===== src/rtl/alu_exec_unit_pkg.sv =====
// Shared definitions for the ALU control decoder and the execution unit:
// op codes on alu_sel and the execution FSM state encoding.
package alu_defs;

  localparam logic [3:0] ALU_AND  = 4'd0;
  localparam logic [3:0] ALU_OR   = 4'd1;
  localparam logic [3:0] ALU_ADD  = 4'd2;
  localparam logic [3:0] ALU_MULT = 4'd3;
  localparam logic [3:0] ALU_DIV  = 4'd4;
  localparam logic [3:0] ALU_LUI  = 4'd5;
  localparam logic [3:0] ALU_SUB  = 4'd6;
  localparam logic [3:0] ALU_SLT  = 4'd7;
  localparam logic [3:0] ALU_NOP  = 4'd8;

  typedef enum logic [1:0] {
    ST_IDLE   = 2'd0,
    ST_MUL    = 2'd1,
    ST_DIV    = 2'd2,
    ST_FINISH = 2'd3
  } state_t;

endpackage


===== src/rtl/alu_exec_unit_muldiv_iter.sv =====
// Iterative unsigned datapath: shift-add multiply or restoring divide,
// one step per cycle while i_step is high. For divide, o_hi holds the
// remainder and o_lo the quotient; for multiply {o_hi, o_lo} is the product.
module muldiv_iter #(
  parameter int WIDTH = 32,
  parameter int ITER  = 32,
  parameter int CW    = $clog2(ITER)
) (
  input  logic             clk,
  input  logic             rst,
  input  logic             i_load,
  input  logic             i_is_div,
  input  logic             i_step,
  input  logic [WIDTH-1:0] i_a,
  input  logic [WIDTH-1:0] i_b,
  output logic             o_last,
  output logic [WIDTH-1:0] o_hi,
  output logic [WIDTH-1:0] o_lo
);

  logic [2*WIDTH-1:0] r_acc;    // product, or {remainder, dividend/quotient}
  logic [2*WIDTH-1:0] r_mcand;  // multiplicand, shifted left each step
  logic [WIDTH-1:0]   r_opb;    // multiplier (shifted right) or divisor (held)
  logic               r_is_div;
  logic [CW-1:0]      r_cnt;

  logic [2*WIDTH-1:0] w_mul_acc;
  logic [WIDTH:0]     w_shift;
  logic [WIDTH:0]     w_diff;
  logic [2*WIDTH-1:0] w_div_acc;

  // One multiply step and one restoring-divide step, computed side by side.
  always_comb begin
    w_mul_acc = r_acc;
    if (r_opb[0]) begin
      w_mul_acc = r_acc + r_mcand;
    end else begin
      w_mul_acc = r_acc;
    end
    // Bring the next dividend bit into the partial remainder and trial-subtract.
    w_shift = {r_acc[2*WIDTH-1:WIDTH], r_acc[WIDTH-1]};
    w_diff  = w_shift - {1'b0, r_opb};
    if (w_diff[WIDTH]) begin
      w_div_acc = {w_shift[WIDTH-1:0], r_acc[WIDTH-2:0], 1'b0};
    end else begin
      w_div_acc = {w_diff[WIDTH-1:0], r_acc[WIDTH-2:0], 1'b1};
    end
  end

  // Operand load and per-cycle iteration with step counter.
  always_ff @(posedge clk) begin
    if (rst) begin
      r_acc    <= '0;
      r_mcand  <= '0;
      r_opb    <= '0;
      r_is_div <= 1'b0;
      r_cnt    <= '0;
    end else if (i_load) begin
      r_acc    <= i_is_div ? {{WIDTH{1'b0}}, i_a} : '0;
      r_mcand  <= {{WIDTH{1'b0}}, i_a};
      r_opb    <= i_b;
      r_is_div <= i_is_div;
      r_cnt    <= '0;
    end else if (i_step) begin
      r_cnt <= r_cnt + CW'(1);
      if (r_is_div) begin
        r_acc <= w_div_acc;
      end else begin
        r_acc   <= w_mul_acc;
        r_mcand <= r_mcand << 1;
        r_opb   <= r_opb >> 1;
      end
    end else begin
      r_cnt <= r_cnt;
    end
  end

  assign o_last = (r_cnt == CW'(ITER - 1));
  assign o_hi   = r_acc[2*WIDTH-1:WIDTH];
  assign o_lo   = r_acc[WIDTH-1:0];

endmodule


===== src/rtl/alu_exec_unit.sv =====
// ALU execution stage: single-cycle logic/arithmetic ops, plus signed
// MULT/DIV run iteratively into HI/LO behind a start/busy/done handshake.
module alu_exec_unit
  import alu_defs::*;
#(
  parameter int WIDTH = 32,
  parameter int ITER  = 32
) (
  input  logic             clk,
  input  logic             rst,
  input  logic             start,
  input  logic [3:0]       alu_sel,
  input  logic [WIDTH-1:0] a,
  input  logic [WIDTH-1:0] b,
  output logic [WIDTH-1:0] result,
  output logic             zero,
  output logic [WIDTH-1:0] hi,
  output logic [WIDTH-1:0] lo,
  output logic             busy,
  output logic             done,
  output logic             div_by_zero
);

  state_t r_state, w_next;

  logic [WIDTH-1:0] r_result, r_hi, r_lo, r_a_raw;
  logic             r_zero, r_busy, r_done, r_div_by_zero;
  logic             r_is_div, r_sign_q, r_sign_r, r_dbz;

  logic               w_accept, w_is_mul, w_is_div, w_b_zero, w_md_load, w_md_step, w_md_last;
  logic [WIDTH-1:0]   w_abs_a, w_abs_b, w_single, w_md_hi, w_md_lo, w_fin_hi, w_fin_lo;
  logic [2*WIDTH-1:0] w_prod;

  // start is only honoured while idle, i.e. when busy is low.
  assign w_accept  = start & (r_state == ST_IDLE);
  assign w_is_mul  = (alu_sel == ALU_MULT);
  assign w_is_div  = (alu_sel == ALU_DIV);
  assign w_b_zero  = (b == '0);
  assign w_abs_a   = a[WIDTH-1] ? -a : a;
  assign w_abs_b   = b[WIDTH-1] ? -b : b;
  assign w_md_load = w_accept & (w_is_mul | (w_is_div & ~w_b_zero));
  assign w_md_step = (r_state == ST_MUL) | (r_state == ST_DIV);

  muldiv_iter #(.WIDTH(WIDTH), .ITER(ITER)) u_muldiv (
    .clk      (clk),
    .rst      (rst),
    .i_load   (w_md_load),
    .i_is_div (w_is_div),
    .i_step   (w_md_step),
    .i_a      (w_abs_a),
    .i_b      (w_abs_b),
    .o_last   (w_md_last),
    .o_hi     (w_md_hi),
    .o_lo     (w_md_lo)
  );

  // Single-cycle op results; unmapped codes (and MULT/DIV here) give 0.
  always_comb begin
    w_single = '0;
    case (alu_sel)
      ALU_AND: w_single = a & b;
      ALU_OR:  w_single = a | b;
      ALU_ADD: w_single = a + b;
      ALU_SUB: w_single = a - b;
      ALU_LUI: w_single = b << 16;
      ALU_SLT: w_single = {{(WIDTH-1){1'b0}}, ($signed(a) < $signed(b))};
      default: w_single = '0;
    endcase
  end

  // Apply operand signs to the unsigned iteration result, or the b==0 fallback.
  always_comb begin
    w_prod   = {w_md_hi, w_md_lo};
    w_fin_hi = w_md_hi;
    w_fin_lo = w_md_lo;
    if (r_dbz) begin
      w_fin_hi = r_a_raw;
      w_fin_lo = '1;
    end else if (r_is_div) begin
      // Quotient truncates toward zero; remainder takes the dividend's sign.
      w_fin_lo = r_sign_q ? -w_md_lo : w_md_lo;
      w_fin_hi = r_sign_r ? -w_md_hi : w_md_hi;
    end else begin
      w_prod   = r_sign_q ? -{w_md_hi, w_md_lo} : {w_md_hi, w_md_lo};
      w_fin_hi = w_prod[2*WIDTH-1:WIDTH];
      w_fin_lo = w_prod[WIDTH-1:0];
    end
  end

  // Next-state logic for the multi-cycle sequencer.
  always_comb begin
    w_next = r_state;
    case (r_state)
      ST_IDLE: begin
        if (w_accept && w_is_mul) begin
          w_next = ST_MUL;
        end else if (w_accept && w_is_div) begin
          w_next = w_b_zero ? ST_FINISH : ST_DIV;
        end else begin
          w_next = ST_IDLE;
        end
      end
      ST_MUL, ST_DIV: begin
        if (w_md_last) begin
          w_next = ST_FINISH;
        end else begin
          w_next = r_state;
        end
      end
      ST_FINISH: w_next = ST_IDLE;
      default:   w_next = ST_IDLE;
    endcase
  end

  // State register.
  always_ff @(posedge clk) begin
    if (rst) begin
      r_state <= ST_IDLE;
    end else begin
      r_state <= w_next;
    end
  end

  // Operand capture, single-cycle results and MULT/DIV write-back.
  always_ff @(posedge clk) begin
    if (rst) begin
      r_result      <= '0;
      r_zero        <= 1'b0;
      r_hi          <= '0;
      r_lo          <= '0;
      r_a_raw       <= '0;
      r_busy        <= 1'b0;
      r_done        <= 1'b0;
      r_div_by_zero <= 1'b0;
      r_is_div      <= 1'b0;
      r_sign_q      <= 1'b0;
      r_sign_r      <= 1'b0;
      r_dbz         <= 1'b0;
    end else begin
      r_done <= 1'b0;
      r_busy <= (w_next != ST_IDLE);
      if (w_accept) begin
        r_is_div      <= w_is_div;
        r_sign_q      <= a[WIDTH-1] ^ b[WIDTH-1];
        r_sign_r      <= a[WIDTH-1];
        r_a_raw       <= a;
        r_dbz         <= w_is_div & w_b_zero;
        r_div_by_zero <= 1'b0;
        if (!w_is_mul && !w_is_div) begin
          r_result <= w_single;
          r_zero   <= (w_single == '0);
          r_done   <= 1'b1;
        end else begin
          r_result <= r_result;
        end
      end else if (r_state == ST_FINISH) begin
        r_hi          <= w_fin_hi;
        r_lo          <= w_fin_lo;
        r_result      <= w_fin_lo;
        r_zero        <= (w_fin_lo == '0);
        r_div_by_zero <= r_dbz;
        r_done        <= 1'b1;
      end else begin
        r_result <= r_result;
      end
    end
  end

  assign result      = r_result;
  assign zero        = r_zero;
  assign hi          = r_hi;
  assign lo          = r_lo;
  assign busy        = r_busy;
  assign done        = r_done;
  assign div_by_zero = r_div_by_zero;

endmodule


===== config.mk =====
export PLATFORM = asap7
export DESIGN_NAME = alu_exec_unit
export DESIGN_NICKNAME = d
export VERILOG_FILES = /design/src/rtl/alu_exec_unit_pkg.sv /design/src/rtl/alu_exec_unit_muldiv_iter.sv /design/src/rtl/alu_exec_unit.sv
export SDC_FILE = /design/constraint.sdc
export NUM_CORES = 1
export LEC_CHECK = 0
export BUFFER_PORTS_ARGS = -buffer_cell BUFx2_ASAP7_75t_R
export CAP_MARGIN = 20
export CORE_MARGIN = 3
export CORE_UTILIZATION = 35
export CORNER = TC
export DETAILED_ROUTE_END_ITERATION = 8
export PLACE_DENSITY = 0.52
export SLEW_MARGIN = 15
export SYNTH_ARGS = -nofsm -noshare
export SYNTH_HDL_FRONTEND = slang
export SYNTH_HIERARCHICAL = 1
export SYNTH_MINIMUM_KEEP_SIZE = 0
export SYNTH_SLANG_ARGS = --single-unit

===== constraint.sdc =====
# times in ps, capacitances in fF
create_clock -name clk -period 1550 [get_ports clk]
set_clock_uncertainty 15 [all_clocks]
set_input_delay 77.5 -clock clk [delete_from_list [all_inputs] [get_ports clk]]
set_output_delay 77.5 -clock clk [all_outputs]
set_load 2 [all_outputs]

==> implementation parameters, run 1 <==
Parameter                              Value

Setup path
  CP startpoint kind    input pin
  Largest fanout on the critical path    83
  Path type of the worst setup path    in2reg
  Arrival time reported for the critical path endpoint    903 ps
  Worst EP required    1611 ps
  CP Capture Type    flop

Finish
  Ant diodes    0
  Ratio of cells with drive above 1 in the final layout    43.7%
  Area grow syn2layout    2.20%
  Final #Nets    4171

Timing
  Total setup violations reported at the end of the flow    0
  Final-layout worst hold slack    12.8 ps
  Tmin final    841 ps
  Rel. slew slack    15.0%
  Maximum clock frequency    1190 MHz
  Count of pins over their slew limit    0
  Tcrit/Tclk final    54.3%
  Final worst setup slack    709 ps
  Setup_tns    0 ps
  Setup repair after global routing missed its margin    no
  Hold Violations, Final    0
  Transition time of the tightest slew-check pin    272 ps

Job
  Max-cap violation count    0

Place
  Final estimated routing congestion in global placement    0.654
  Post-detail-place hpwl    13200 µm
  Setup slack after placement    628 ps
  Number of input and output port buffers inserted    170

Yosys
  Warning count from the yosys run    33
  Netlist area before placement    485 µm²
  Synthesis-stage register bit count    303
  Leading register cell type out of synthesis    DFFHQNx1_ASAP7_75t_R
  Number of instances in the synthesized netlist    4194
  Post-synth top cells    368 x AND2x2_ASAP7_75t_R, 355 x NAND2x1_ASAP7_75t_R, 340 x AO21x1_ASAP7_75t_R, 329 x INVx1_ASAP7_75t_R, 320 x OA211x2_ASAP7_75t_R
  Most frequent cell after synthesis    AND2x2_ASAP7_75t_R
  Area share of the largest cell type after synthesis    18.2%
  Area contributors post-synth    DFFHQNx1_ASAP7_75t_R 18%, XNOR2x2_ASAP7_75t_R 8.1%, OA211x2_ASAP7_75t_R 7.7%
  Top cell type by total area after synthesis    DFFHQNx1_ASAP7_75t_R
  Part of the Yosys area used for sequential elements    18.2%
  Number of unique standard cell types used by synthesis    49
  Fraction of synthesis flops using an asynchronous set or reset pin    0%
  Number of nets in the synthesized netlist    4269
  Syn Area/Cell    0.116 µm²

Power
  Max IR drop VDD    1.49 mV
  Share of total power in the clock network    13.7%
  Sw power    614 µW
  Net Sw Frac    40.9%
  Sequential group share of total power    26.0%
  Internal power    888 µW
  Overall power after layout    1500 µW
  Leakage power    0.479 µW
  Total power divided by cell area    3030 mW/mm²
  Logic pwr share    60.3%

Min path
  Classification of the worst-slack hold path    in2reg

Global route
  Vias in the first global route    34000
  First-pass GRT wire length    23200 µm
  Pin count of the biggest net entering global routing    99
  Total routing usage reported by global routing    10.2%
  Sum of overflow across all layers after global routing    0

Route
  Initial DRC count    1041
  Post-DRT Antenna Nets    0
  First drt pass iteration count    4
  DRC viols    0
  Average wire per standard cell    3.78 µm
  Total via count after detailed routing    40700
  Routed wire length    16800 µm
  Via-per-instance ratio    9.15

Clock tree
  Count of clock tree sinks    303
  CTS tree    built
  Maximum clock insertion buffer count    3
  Number of buffers inserted for hold repair after clock tree synthesis    0
  Resized Gates After CTS    0
  Reg clk slew, reported paths    17 ps
  Post-CTS repair timing setup buffer count    0
  Clock H-tree levels    1
  Later-pin clock latency in the skew report    98 ps
  Clock buffer count from CTS    21
  Root Buffer    BUFx8_ASAP7_75t_R

Floorplanning
  Standard-cell rows    136
  Starting utilization of the core area    35.5%
  Number of top-level pins    171
  Die extent in x    43.2 µm
  Placeable core region    0.00136 mm²
  Total die area    0.00187 mm²
  Die Y    43.2 µm

Status
  Result of the run    completed
[layer usage]
layer	global-route usage [%]	wire length, µm	vias to the layer above
M1	-	-	14600
M2	23.6	6510	23300
M3	20.7	8030	2650
M4	3.22	1780	254
M5	1.93	493	0
M6	0	0	0
M7	0	0	-
[power groups by stage]
stage	sequential, µW	combinational, µW	clock [µW]
floorplan	359	825	0
global placement	399	893	0
detailed placement	398	892	0
CTS	391	896	208
global route	395	936	215
finish	391	905	206
[area by class of cell]
cell class,instances,area (µm²)
Clock buffer,31,8.05
Clock inverter,6,1.08
Fill cell,6949,869
Inverter,350,15.8
Multi-Input combinational cell,3223,357
Sequential cell,303,88.4
Tap cell,341,9.94
Timing Repair Buffer,197,15.5
[final timing paths]
path	start	to	slack, ps	cells after the start
hold reg to reg	hi[31]	hi[31]	39	1
setup / recovery	b[1]	u_muldiv/r_mcand[16]	709	16
setup reg to reg	u_muldiv/r_acc[2]	hi[12]	919	12
hold / removal	a[30]	r_a_raw[30]	13	2
[logic make-up (layout without fill, tap and decap cells)]
family                     after synthesis  in the layout  synth area share (%)
and+or+nand+nor                       1447           1447                  26.9
AOI/OAI and AO/OA                     1300           1300                  31.4
buffers and inverters                  668            584                  8.20
xor gates and xnor gates               379            379                  12.6
DFF                                    303            303                  18.2
adders and majority gates               97             97                  2.69
[worst max-delay path: stages]
cell                 delay, ps
BUFx2_ASAP7_75t_R           39
OR5x1_ASAP7_75t_R           61
OR5x1_ASAP7_75t_R           67
OR5x1_ASAP7_75t_R           62
OR4x1_ASAP7_75t_R           48
OR5x1_ASAP7_75t_R           56
OR3x1_ASAP7_75t_R           43
OR4x1_ASAP7_75t_R           46
OR2x2_ASAP7_75t_R           32
OR4x1_ASAP7_75t_R           42
AO32x2_ASAP7_75t_R          58
INVx2_ASAP7_75t_R           50
BUFx3_ASAP7_75t_R           91
OA211x2_ASAP7_75t_R         45
AO21x1_ASAP7_75t_R          16
AND2x2_ASAP7_75t_R          19
[sequential cells by signal (all words and copies together) (netlist names), 2 cells and up]
| name | count |
|---|---|
| hi | 32 |
| lo | 32 |
| r_a_raw | 32 |
| r_state | 2 |
| result | 32 |
| u_muldiv/r_acc | 64 |
| u_muldiv/r_cnt | 5 |
| u_muldiv/r_mcand | 64 |
| u_muldiv/r_opb | 32 |
[through the flow]
step	cell area (µm²)	std cells	util, %
final	496	4451	36.3
after detailed placement	486	4412	35.6
after floorplan	485	4194	-
after global placement	486	4412	35.6
after global routing	496	4451	36.3
after CTS	495	4449	36.3
[layout by cell type, fill, tap and decap left out, drive strengths merged, types with 55 or more instances in the layout]
cell    synthesis  layout
XNOR2         254     254
INV           350     354
OA21          183     183
AND3          142     142
NAND2         356     356
OR4            55      55
AO32           57      57
AO21          340     340
BUF           318     228
OAI21          71      71
OR2           133     133
AND2          369     369
AOI21          57      57
OR3           124     124
DFFHQN        303     303
MAJ            93      93
AO221          85      85
AND4           72      72
NOR2          150     150
OA211         320     320
XOR2          125     125
Power figures use the tool's default switching activity.
==> run 2: changes to the inputs <==
ABC_AREA = 1   (was default)
PLACE_DENSITY = 0.51   (was 0.52)
clock period = 825 ps   (was 1550 ps; I/O delays follow)
==> run 2 against run 1 <==
Effect of this change: combinational power increased by 62%; first-iteration DRC count decreased by 38%; largest cell class unchanged; hold slack got worse by 0.55 ps; core utilization increased by 0.071 points; non-clock buffer count increased by 57; total power increased by 67%; synthesized cell count increased by 25%; global-route usage increased by 0.20 points; register-to-register slack got worse by 690 ps; final cell count increased by 27%.
==> implementation parameters, run 2 <==
Parameter                              Value

Floorplanning
  Placeable core region    0.00159 mm² (+16%)
  Starting utilization of the core area    35.3% (-0.24 points)
  Total die area    0.00212 mm² (+13%)
  Die Y    46.0 µm (+6.4%)
  Standard-cell rows    147 (+8.1%)
  Number of top-level pins    171 (unchanged)
  Die extent in x    46.0 µm (+6.4%)

Yosys
  Number of unique standard cell types used by synthesis    45 (-8.2%)
  Warning count from the yosys run    33 (unchanged)
  Combinational family with the most area after synthesis    compound AO/OA/AOI/OAI gates
  Part of the Yosys area used for sequential elements    15.8% (-2.4 points)
  Netlist area before placement    560 µm² (+15%)
  Number of instances in the synthesized netlist    5251 (+25%)
  Most frequent cell after synthesis    INVx1_ASAP7_75t_R
  Synthesis-stage register bit count    303 (unchanged)
  Top cell type by total area after synthesis    DFFHQNx1_ASAP7_75t_R
  Synthesized-area fraction occupied by xor and xnor cells    9.17% (-3.4 points)
  Post-synth top cells    783 x INVx1_ASAP7_75t_R, 602 x NAND2x1_ASAP7_75t_R, 595 x AOI21x1_ASAP7_75t_R, 561 x NOR2x1_ASAP7_75t_R, 463 x OAI21x1_ASAP7_75t_R
  Fraction of the mapped netlist area in compound gates    36.4% (+5.0 points)
  Adder-cell share of the synthesized area    0.451% (-2.2 points)
  Number of nets in the synthesized netlist    5326 (+25%)
  Syn Area/Cell    0.107 µm² (-7.8%)
  Area share of the largest cell type after synthesis    15.8% (-2.4 points)
  Leading register cell type out of synthesis    DFFHQNx1_ASAP7_75t_R
  Fraction of synthesis flops using an asynchronous set or reset pin    0% (unchanged)
  Fraction of the mapped netlist area in simple logic gates    27.6% (+0.69 points)
  Area contributors post-synth    DFFHQNx1_ASAP7_75t_R 16%, AOI21x1_ASAP7_75t_R 12%, OAI21x1_ASAP7_75t_R 9.6%

Job
  Max-cap violation count    0 (unchanged)

Finish
  Top flop regs    u_muldiv/r_acc x64, u_muldiv/r_mcand x64
  Area grow syn2layout    3.09%
  Most frequent cells in the layout    776 x INVx1_ASAP7_75t_R, 602 x NAND2x1_ASAP7_75t_R, 595 x AOI21x1_ASAP7_75t_R, 561 x NOR2x1_ASAP7_75t_R, 463 x OAI21x1_ASAP7_75t_R
  Ant diodes    0 (unchanged)
  Final #Nets    5332 (+28%)
  Most common cell after layout, fill and taps aside    INVx1_ASAP7_75t_R
  Ratio of cells with drive above 1 in the final layout    24.0% (-20 points)
  Filler cells    8211 (+18%)
  Final core utilization    36.4% (+0.071 points)

Global route
  Pin count of the biggest net entering global routing    80 (-19%)
  Sum of overflow across all layers after global routing    0 (unchanged)
  First-pass GRT wire length    26400 µm (+14%)
  Vias in the first global route    38400 (+13%)
  Total routing usage reported by global routing    10.4% (+0.20 points)

Power
  Overall power after layout    2500 µW (+67%)
  Total power divided by cell area    4330 mW/mm² (+43%)
  Max IR drop VDD    2.27 mV (+53%)
  Leakage power    0.536 µW (+12%)

Clock tree
  Root Buffer    BUFx8_ASAP7_75t_R
  Post-CTS repair timing setup buffer count    0 (unchanged)
  Later-pin clock latency in the skew report    100 ps (+2 ps)
  Resized Gates After CTS    0 (unchanged)
  Clock buffer count from CTS    20 (-4.8%)
  Maximum clock insertion buffer count    3 (unchanged)
  Number of buffers inserted for hold repair after clock tree synthesis    47 (+47)
  Count of clock tree sinks    303 (unchanged)
  Reg clk slew, reported paths    18 ps (about the same)
  CTS tree    built
  Clock H-tree levels    1 (unchanged)

Timing
  Setup_tns    0 ps (unchanged)
  Tmin final    626 ps
  Transition time of the tightest slew-check pin    263 ps (-9.44 ps)
  Maximum clock frequency    1600 MHz
  Hold Violations, Final    0 (unchanged)
  Count of pins over their slew limit    0 (unchanged)
  Rel. slew slack    17.9% (+2.9 points)
  Tcrit/Tclk final    75.9%
  Final-layout worst hold slack    12.2 ps (-0.553 ps)
  Setup repair after global routing missed its margin    no
  Total setup violations reported at the end of the flow    0 (unchanged)

Route
  Total via count after detailed routing    45800 (+12%)
  Post-DRT Antenna Nets    0 (unchanged)
  DRC viols    0 (unchanged)
  Routed wire length    19200 µm (+14%)
  Via-per-instance ratio    8.12 (-11%)
  Initial DRC count    648 (-38%)
  Average wire per standard cell    3.40 µm (-9.9%)
  First drt pass iteration count    5 (+1)

Setup path
  Largest fanout on the critical path    30 (-64%)
  CP Capture Type    flop
  Origin of the critical flop-to-flop path    u_muldiv/r_acc[31]
  Critical path origin    b[0]
  Internal reg-to-reg setup slack    234 ps (-685 ps)
  Path type of the worst setup path    in2reg
  CP startpoint kind    input pin
  Endpoint of the lowest-slack register-to-register path    u_muldiv/r_acc[41]
  Depth of the most critical reg-to-reg path    15 (+3)
  Arrival time reported for the critical path endpoint    686 ps (-217 ps)
  Worst EP required    884 ps (-727 ps)
  Critical path capture point    u_muldiv/r_mcand[49]

Place
  Post-detail-place hpwl    16200 µm (+23%)
  Number of input and output port buffers inserted    170 (unchanged)
  Final estimated routing congestion in global placement    0.649 (-0.75%)

Status
  Result of the run    completed

Min path
  Classification of the worst-slack hold path    in2reg
==> run 2: cell count changes in the layout (fill, tap and decap cells not counted), moves of 88 or more <==
| cell | previous run | this run |
|---|---|---|
| AOI21x1_ASAP7_75t_R | 57 | 595 |
| INVx1_ASAP7_75t_R | 326 | 776 |
| NOR2x1_ASAP7_75t_R | 150 | 561 |
| OAI21x1_ASAP7_75t_R | 71 | 463 |
| OA211x2_ASAP7_75t_R | 320 | 41 |
| NAND2x1_ASAP7_75t_R | 355 | 602 |
| AND2x2_ASAP7_75t_R | 368 | 184 |
| XNOR2x2_ASAP7_75t_R | 246 | 104 |
| OR2x2_ASAP7_75t_R | 133 | 19 |
| OA21x2_ASAP7_75t_R | 183 | 286 |
| OR3x1_ASAP7_75t_R | 124 | 27 |
| XOR2x2_ASAP7_75t_R | 125 | 213 |
==> run 2: how the worst min path moves through the flow <==
| stage | from | to | slack [ps] | cells after the start |
|---|---|---|---|---|
| final | a[22] | r_a_raw[22] | 12 | 4 |
| after global routing | a[22] | r_a_raw[22] | 4 | 4 |
| after detailed placement | r_a_raw[14] | r_a_raw[14] | 39 | 1 |
| after CTS | b[23] | u_muldiv/r_opb[23] | 1 | 4 |
| after global placement | r_a_raw[1] | r_a_raw[1] | 37 | 1 |
| after floorplan | r_a_raw[0] | r_a_raw[0] | 35 | 1 |
==> run 2: metal layers <==
metal	GRT usage (%)	wire length, µm	vias to the layer above	share of wire [%]
M7	0	4	-	0.021
M6	0	2	2	0.010
M5	1.27	369	4	1.9
M4	2.32	1740	232	9.1
M3	22.1	9540	2531	50
M2	24.4	7530	26100	39
M1	-	-	17000	-
==> run 2: cells by family after synthesis <==
logic type	count (synthesis)
xor gates and xnor gates	320
and+or+nand+nor	1648
adders and majority gates	17
AOI/OAI and AO/OA	1868
buffers and inverters	1095
DFF	303
==> run 2: per-stage QoR <==
| stage | worst slack (ps) | cells | cell area (µm²) |
|---|---|---|---|
| 2_1_floorplan | 260 | 5251 | 560 |
| 3_3_place_gp | 136 | 5555 | 564 |
| 3_5_place_dp | 130 | 5555 | 564 |
| 4_1_cts | 223 | 5638 | 577 |
| 5_1_grt | 187 | 5639 | 577 |
| 6_report | 199 | 5639 | 577 |
==> run 2: where the power goes <==
group / internal, µW / total [µW] / switching [µW]
logic: 582 / 1470 / 888
clock network: 209 / 388 / 179
registers: 545 / 642 / 96.9
==> run 2: cell type report <==
cell class                      instances  area, µm²  area share, %
Multi-Input combinational cell       3853        412           71.5
Clock buffer                           29       7.99           1.38
Clock inverter                          7       1.12          0.195
Tap cell                              368       10.7           1.86
Timing Repair Buffer                  254       19.6           3.40
Inverter                              825       36.9           6.39
Sequential cell                       303       88.4           15.3
==> run 2: worst max-delay path: stages <==
cell	delay, ps
BUFx2_ASAP7_75t_R	16
BUFx2_ASAP7_75t_R	32
OR5x1_ASAP7_75t_R	56
NOR2x1_ASAP7_75t_R	22
AND3x1_ASAP7_75t_R	38
AND3x4_ASAP7_75t_R	36
NAND2x1_ASAP7_75t_R	17
OR2x2_ASAP7_75t_R	32
NOR2x2_ASAP7_75t_R	16
NAND2x1_ASAP7_75t_R	21
NOR3x1_ASAP7_75t_R	28
INVx1_ASAP7_75t_R	13
AO21x2_ASAP7_75t_R	57
NOR2x1_ASAP7_75t_R	55
INVx1_ASAP7_75t_R	113
AO21x1_ASAP7_75t_R	51
AOI21x1_ASAP7_75t_R	14
==> run 3: changes to the inputs <==
clock period = 610 ps   (was 825 ps; I/O delays follow)
==> run 3 against run 2 <==
Effect of this change: first-iteration DRC count down 0.31%; die area unchanged; largest cell class unchanged; wire length up 1.4%; via count up 0.80%; critical path depth down 2; clock power up 32%; critical path type is now reg2reg.
==> implementation parameters, run 3 (synthesized netlist as in run 2, its figures left out) <==
Parameter                              Value

Status
  Result of the run    completed

Setup path
  Internal reg-to-reg setup slack    94 ps (-140 ps)
  Depth of the most critical reg-to-reg path    15 (unchanged)
  Path type of the worst setup path    reg2reg
  Arrival time reported for the critical path endpoint    574 ps (-111 ps)
  Endpoint of the lowest-slack register-to-register path    u_muldiv/r_acc[38]
  CP startpoint kind    flop
  Total buffers and inverters traversed by the critical path    2 (-2)
  Dominant delay contributor by cell family on the critical path    compound AO/OA/AOI/OAI gates
  CP Capture Type    flop
  Worst path slowest cell    DFFHQNx1_ASAP7_75t_R
  Origin of the critical flop-to-flop path    u_muldiv/r_opb[0]
  Worst EP required    668 ps (-216 ps)
  Largest fanout on the critical path    23 (-23%)
  CP cell instances    NOR2x1, FAx1, INVx1, AOI21x1, OAI21x1, OAI21x1, NAND2x1, AOI21x1, OAI21x1, NAND2x2, BUFx6f, NAND2x1, AOI21x1, OAI21x1, AOI21x1
  Longest individual stage delay on the worst path    80 ps (-33 ps)

Timing
  Maximum clock frequency    1940 MHz
  Setup repair after global routing missed its margin    no
  Count of pins over their slew limit    0 (unchanged)
  Final worst setup slack    93.9 ps (-105 ps)
  Tmin final    516 ps
  Transition time of the tightest slew-check pin    299 ps (+36.6 ps)
  Setup_tns    0 ps (unchanged)
  Total setup violations reported at the end of the flow    0 (unchanged)
  Hold Violations, Final    0 (unchanged)
  Tcrit/Tclk final    84.6%
  Rel. slew slack    6.48% (-11 points)

Global route
  Sum of overflow across all layers after global routing    0 (unchanged)
  Pin count of the biggest net entering global routing    69 (-14%)
  Total routing usage reported by global routing    10.6% (+0.14 points)
  Vias in the first global route    38900 (+1.5%)
  First-pass GRT wire length    26700 µm (+1.3%)

Floorplanning
  Number of top-level pins    171 (unchanged)
  Standard-cell rows    147 (unchanged)
  Die extent in x    46.0 µm (unchanged)
  Starting utilization of the core area    35.3% (unchanged)
  Die Y    46.0 µm (unchanged)
  Total die area    0.00212 mm² (unchanged)
  Placeable core region    0.00159 mm² (unchanged)

Place
  Setup slack after placement    2.25 ps (-128 ps)
  Post-detail-place hpwl    16500 µm (+1.3%)
  Final estimated routing congestion in global placement    0.646 (-0.43%)
  Number of input and output port buffers inserted    170 (unchanged)
  Cell Area, Placed    568 µm² (+0.59%)

Min path
  Hold Startpoint    a[10]
  End point of the most critical hold path    r_a_raw[10]
  WHS Path Cells    4 (unchanged)
  Classification of the worst-slack hold path    in2reg

Finish
  Top flop regs    u_muldiv/r_acc x64, u_muldiv/r_mcand x64
  Ratio of cells with drive above 1 in the final layout    24.8% (+0.77 points)
  Most common cell after layout, fill and taps aside    INVx1_ASAP7_75t_R
  Final core utilization    36.7% (+0.31 points)
  Ant diodes    0 (unchanged)
  Area grow syn2layout    3.98%
  Area of all placed cells without fillers    582 µm² (+0.86%)
  Most frequent cells in the layout    776 x INVx1_ASAP7_75t_R, 602 x NAND2x1_ASAP7_75t_R, 595 x AOI21x1_ASAP7_75t_R, 561 x NOR2x1_ASAP7_75t_R, 463 x OAI21x1_ASAP7_75t_R
  Final #Nets    5387 (+1.0%)

Route
  DRC viols    0 (unchanged)
  Via-per-instance ratio    8.11 (-0.16%)
  Average wire per standard cell    3.42 µm (+0.43%)
  Routed wire length    19500 µm (+1.4%)
  First drt pass iteration count    5 (unchanged)
  Initial DRC count    646 (-0.31%)
  Total via count after detailed routing    46200 (+0.80%)
  Post-DRT Antenna Nets    0 (unchanged)

Clock tree
  Root Buffer    BUFx8_ASAP7_75t_R
  Clock buffer count from CTS    20 (unchanged)
  Resized Gates After CTS    0 (unchanged)
  Maximum clock insertion buffer count    3 (unchanged)
  Reg clk slew, reported paths    17 ps (about the same)
  Later-pin clock latency in the skew report    102 ps (+2 ps)
  CTS tree    built
  Clock H-tree levels    1 (unchanged)
  Count of clock tree sinks    303 (unchanged)

Power
  Max IR drop VDD    2.48 mV (+9.2%)
  Total power divided by cell area    5830 mW/mm² (+34%)
  Leakage power    0.544 µW (+1.5%)

Job
  Max-cap violation count    0 (unchanged)
[run 3: metrics by stage]
stage                     total power (µW)  std cells  hold slack (ps)
after floorplan                       2600       5251             26.3
after global placement                2870       5584             37.7
after detailed placement              2880       5584             38.5
after CTS                             3380       5691            0.252
after global routing                  3500       5693             2.32
final                                 3390       5693             9.00
[run 3: layout make-up]
class | count | area (µm²)
Timing Repair Buffer | 309 | 25.0
Sequential cell | 303 | 88.4
Clock buffer | 25 | 7.10
Inverter | 825 | 36.9
Clock inverter | 10 | 1.60
Tap cell | 368 | 10.7
Multi-Input combinational cell | 3853 | 412
Fill cell | 8350 | 1000
[run 3: worst max path at each step]
stage,start,end,cells after the start
2_1_floorplan,b[3],u_muldiv/r_acc[53],18
3_3_place_gp,b[4],u_muldiv/r_opb[22],17
3_5_place_dp,b[4],u_muldiv/r_opb[22],17
4_1_cts,u_muldiv/r_acc[2],hi[14],15
5_1_grt,u_muldiv/r_opb[1],u_muldiv/r_acc[43],15
6_report,u_muldiv/r_opb[0],u_muldiv/r_acc[38],15
[run 3: metal layers]
layer	global-route usage (%)	wire [µm]	up-vias	part of all wire, %
M1	-	-	17100	-
M2	24.7	7630	26200	39
M6	0.00290	5	6	0.026
M5	1.64	485	8	2.5
M4	2.37	1760	280	9.0
M7	0.0913	28	-	0.14
M3	22.1	9550	2610	49
[run 3: power breakdown]
group / total, µW / internal (µW) / leakage, µW / switching (µW)
sequential: 868 / 737 / 0.0673 / 131
clock: 511 / 259 / 0.0126 / 252
combinational: 2010 / 802 / 0.464 / 1210
[run 3: tightest hold or removal path: stages]
cell and delay (ps):
BUFx2_ASAP7_75t_R 15, BUFx2_ASAP7_75t_R 32, BUFx2_ASAP7_75t_R 32, OA21x2_ASAP7_75t_R 23
[run 3: what timing repair did]
item	CTS	global route
hold buffers	72	0
endpoints found under the setup margin	0	0
setup buffers	0	0
endpoints found under the hold margin	70	0
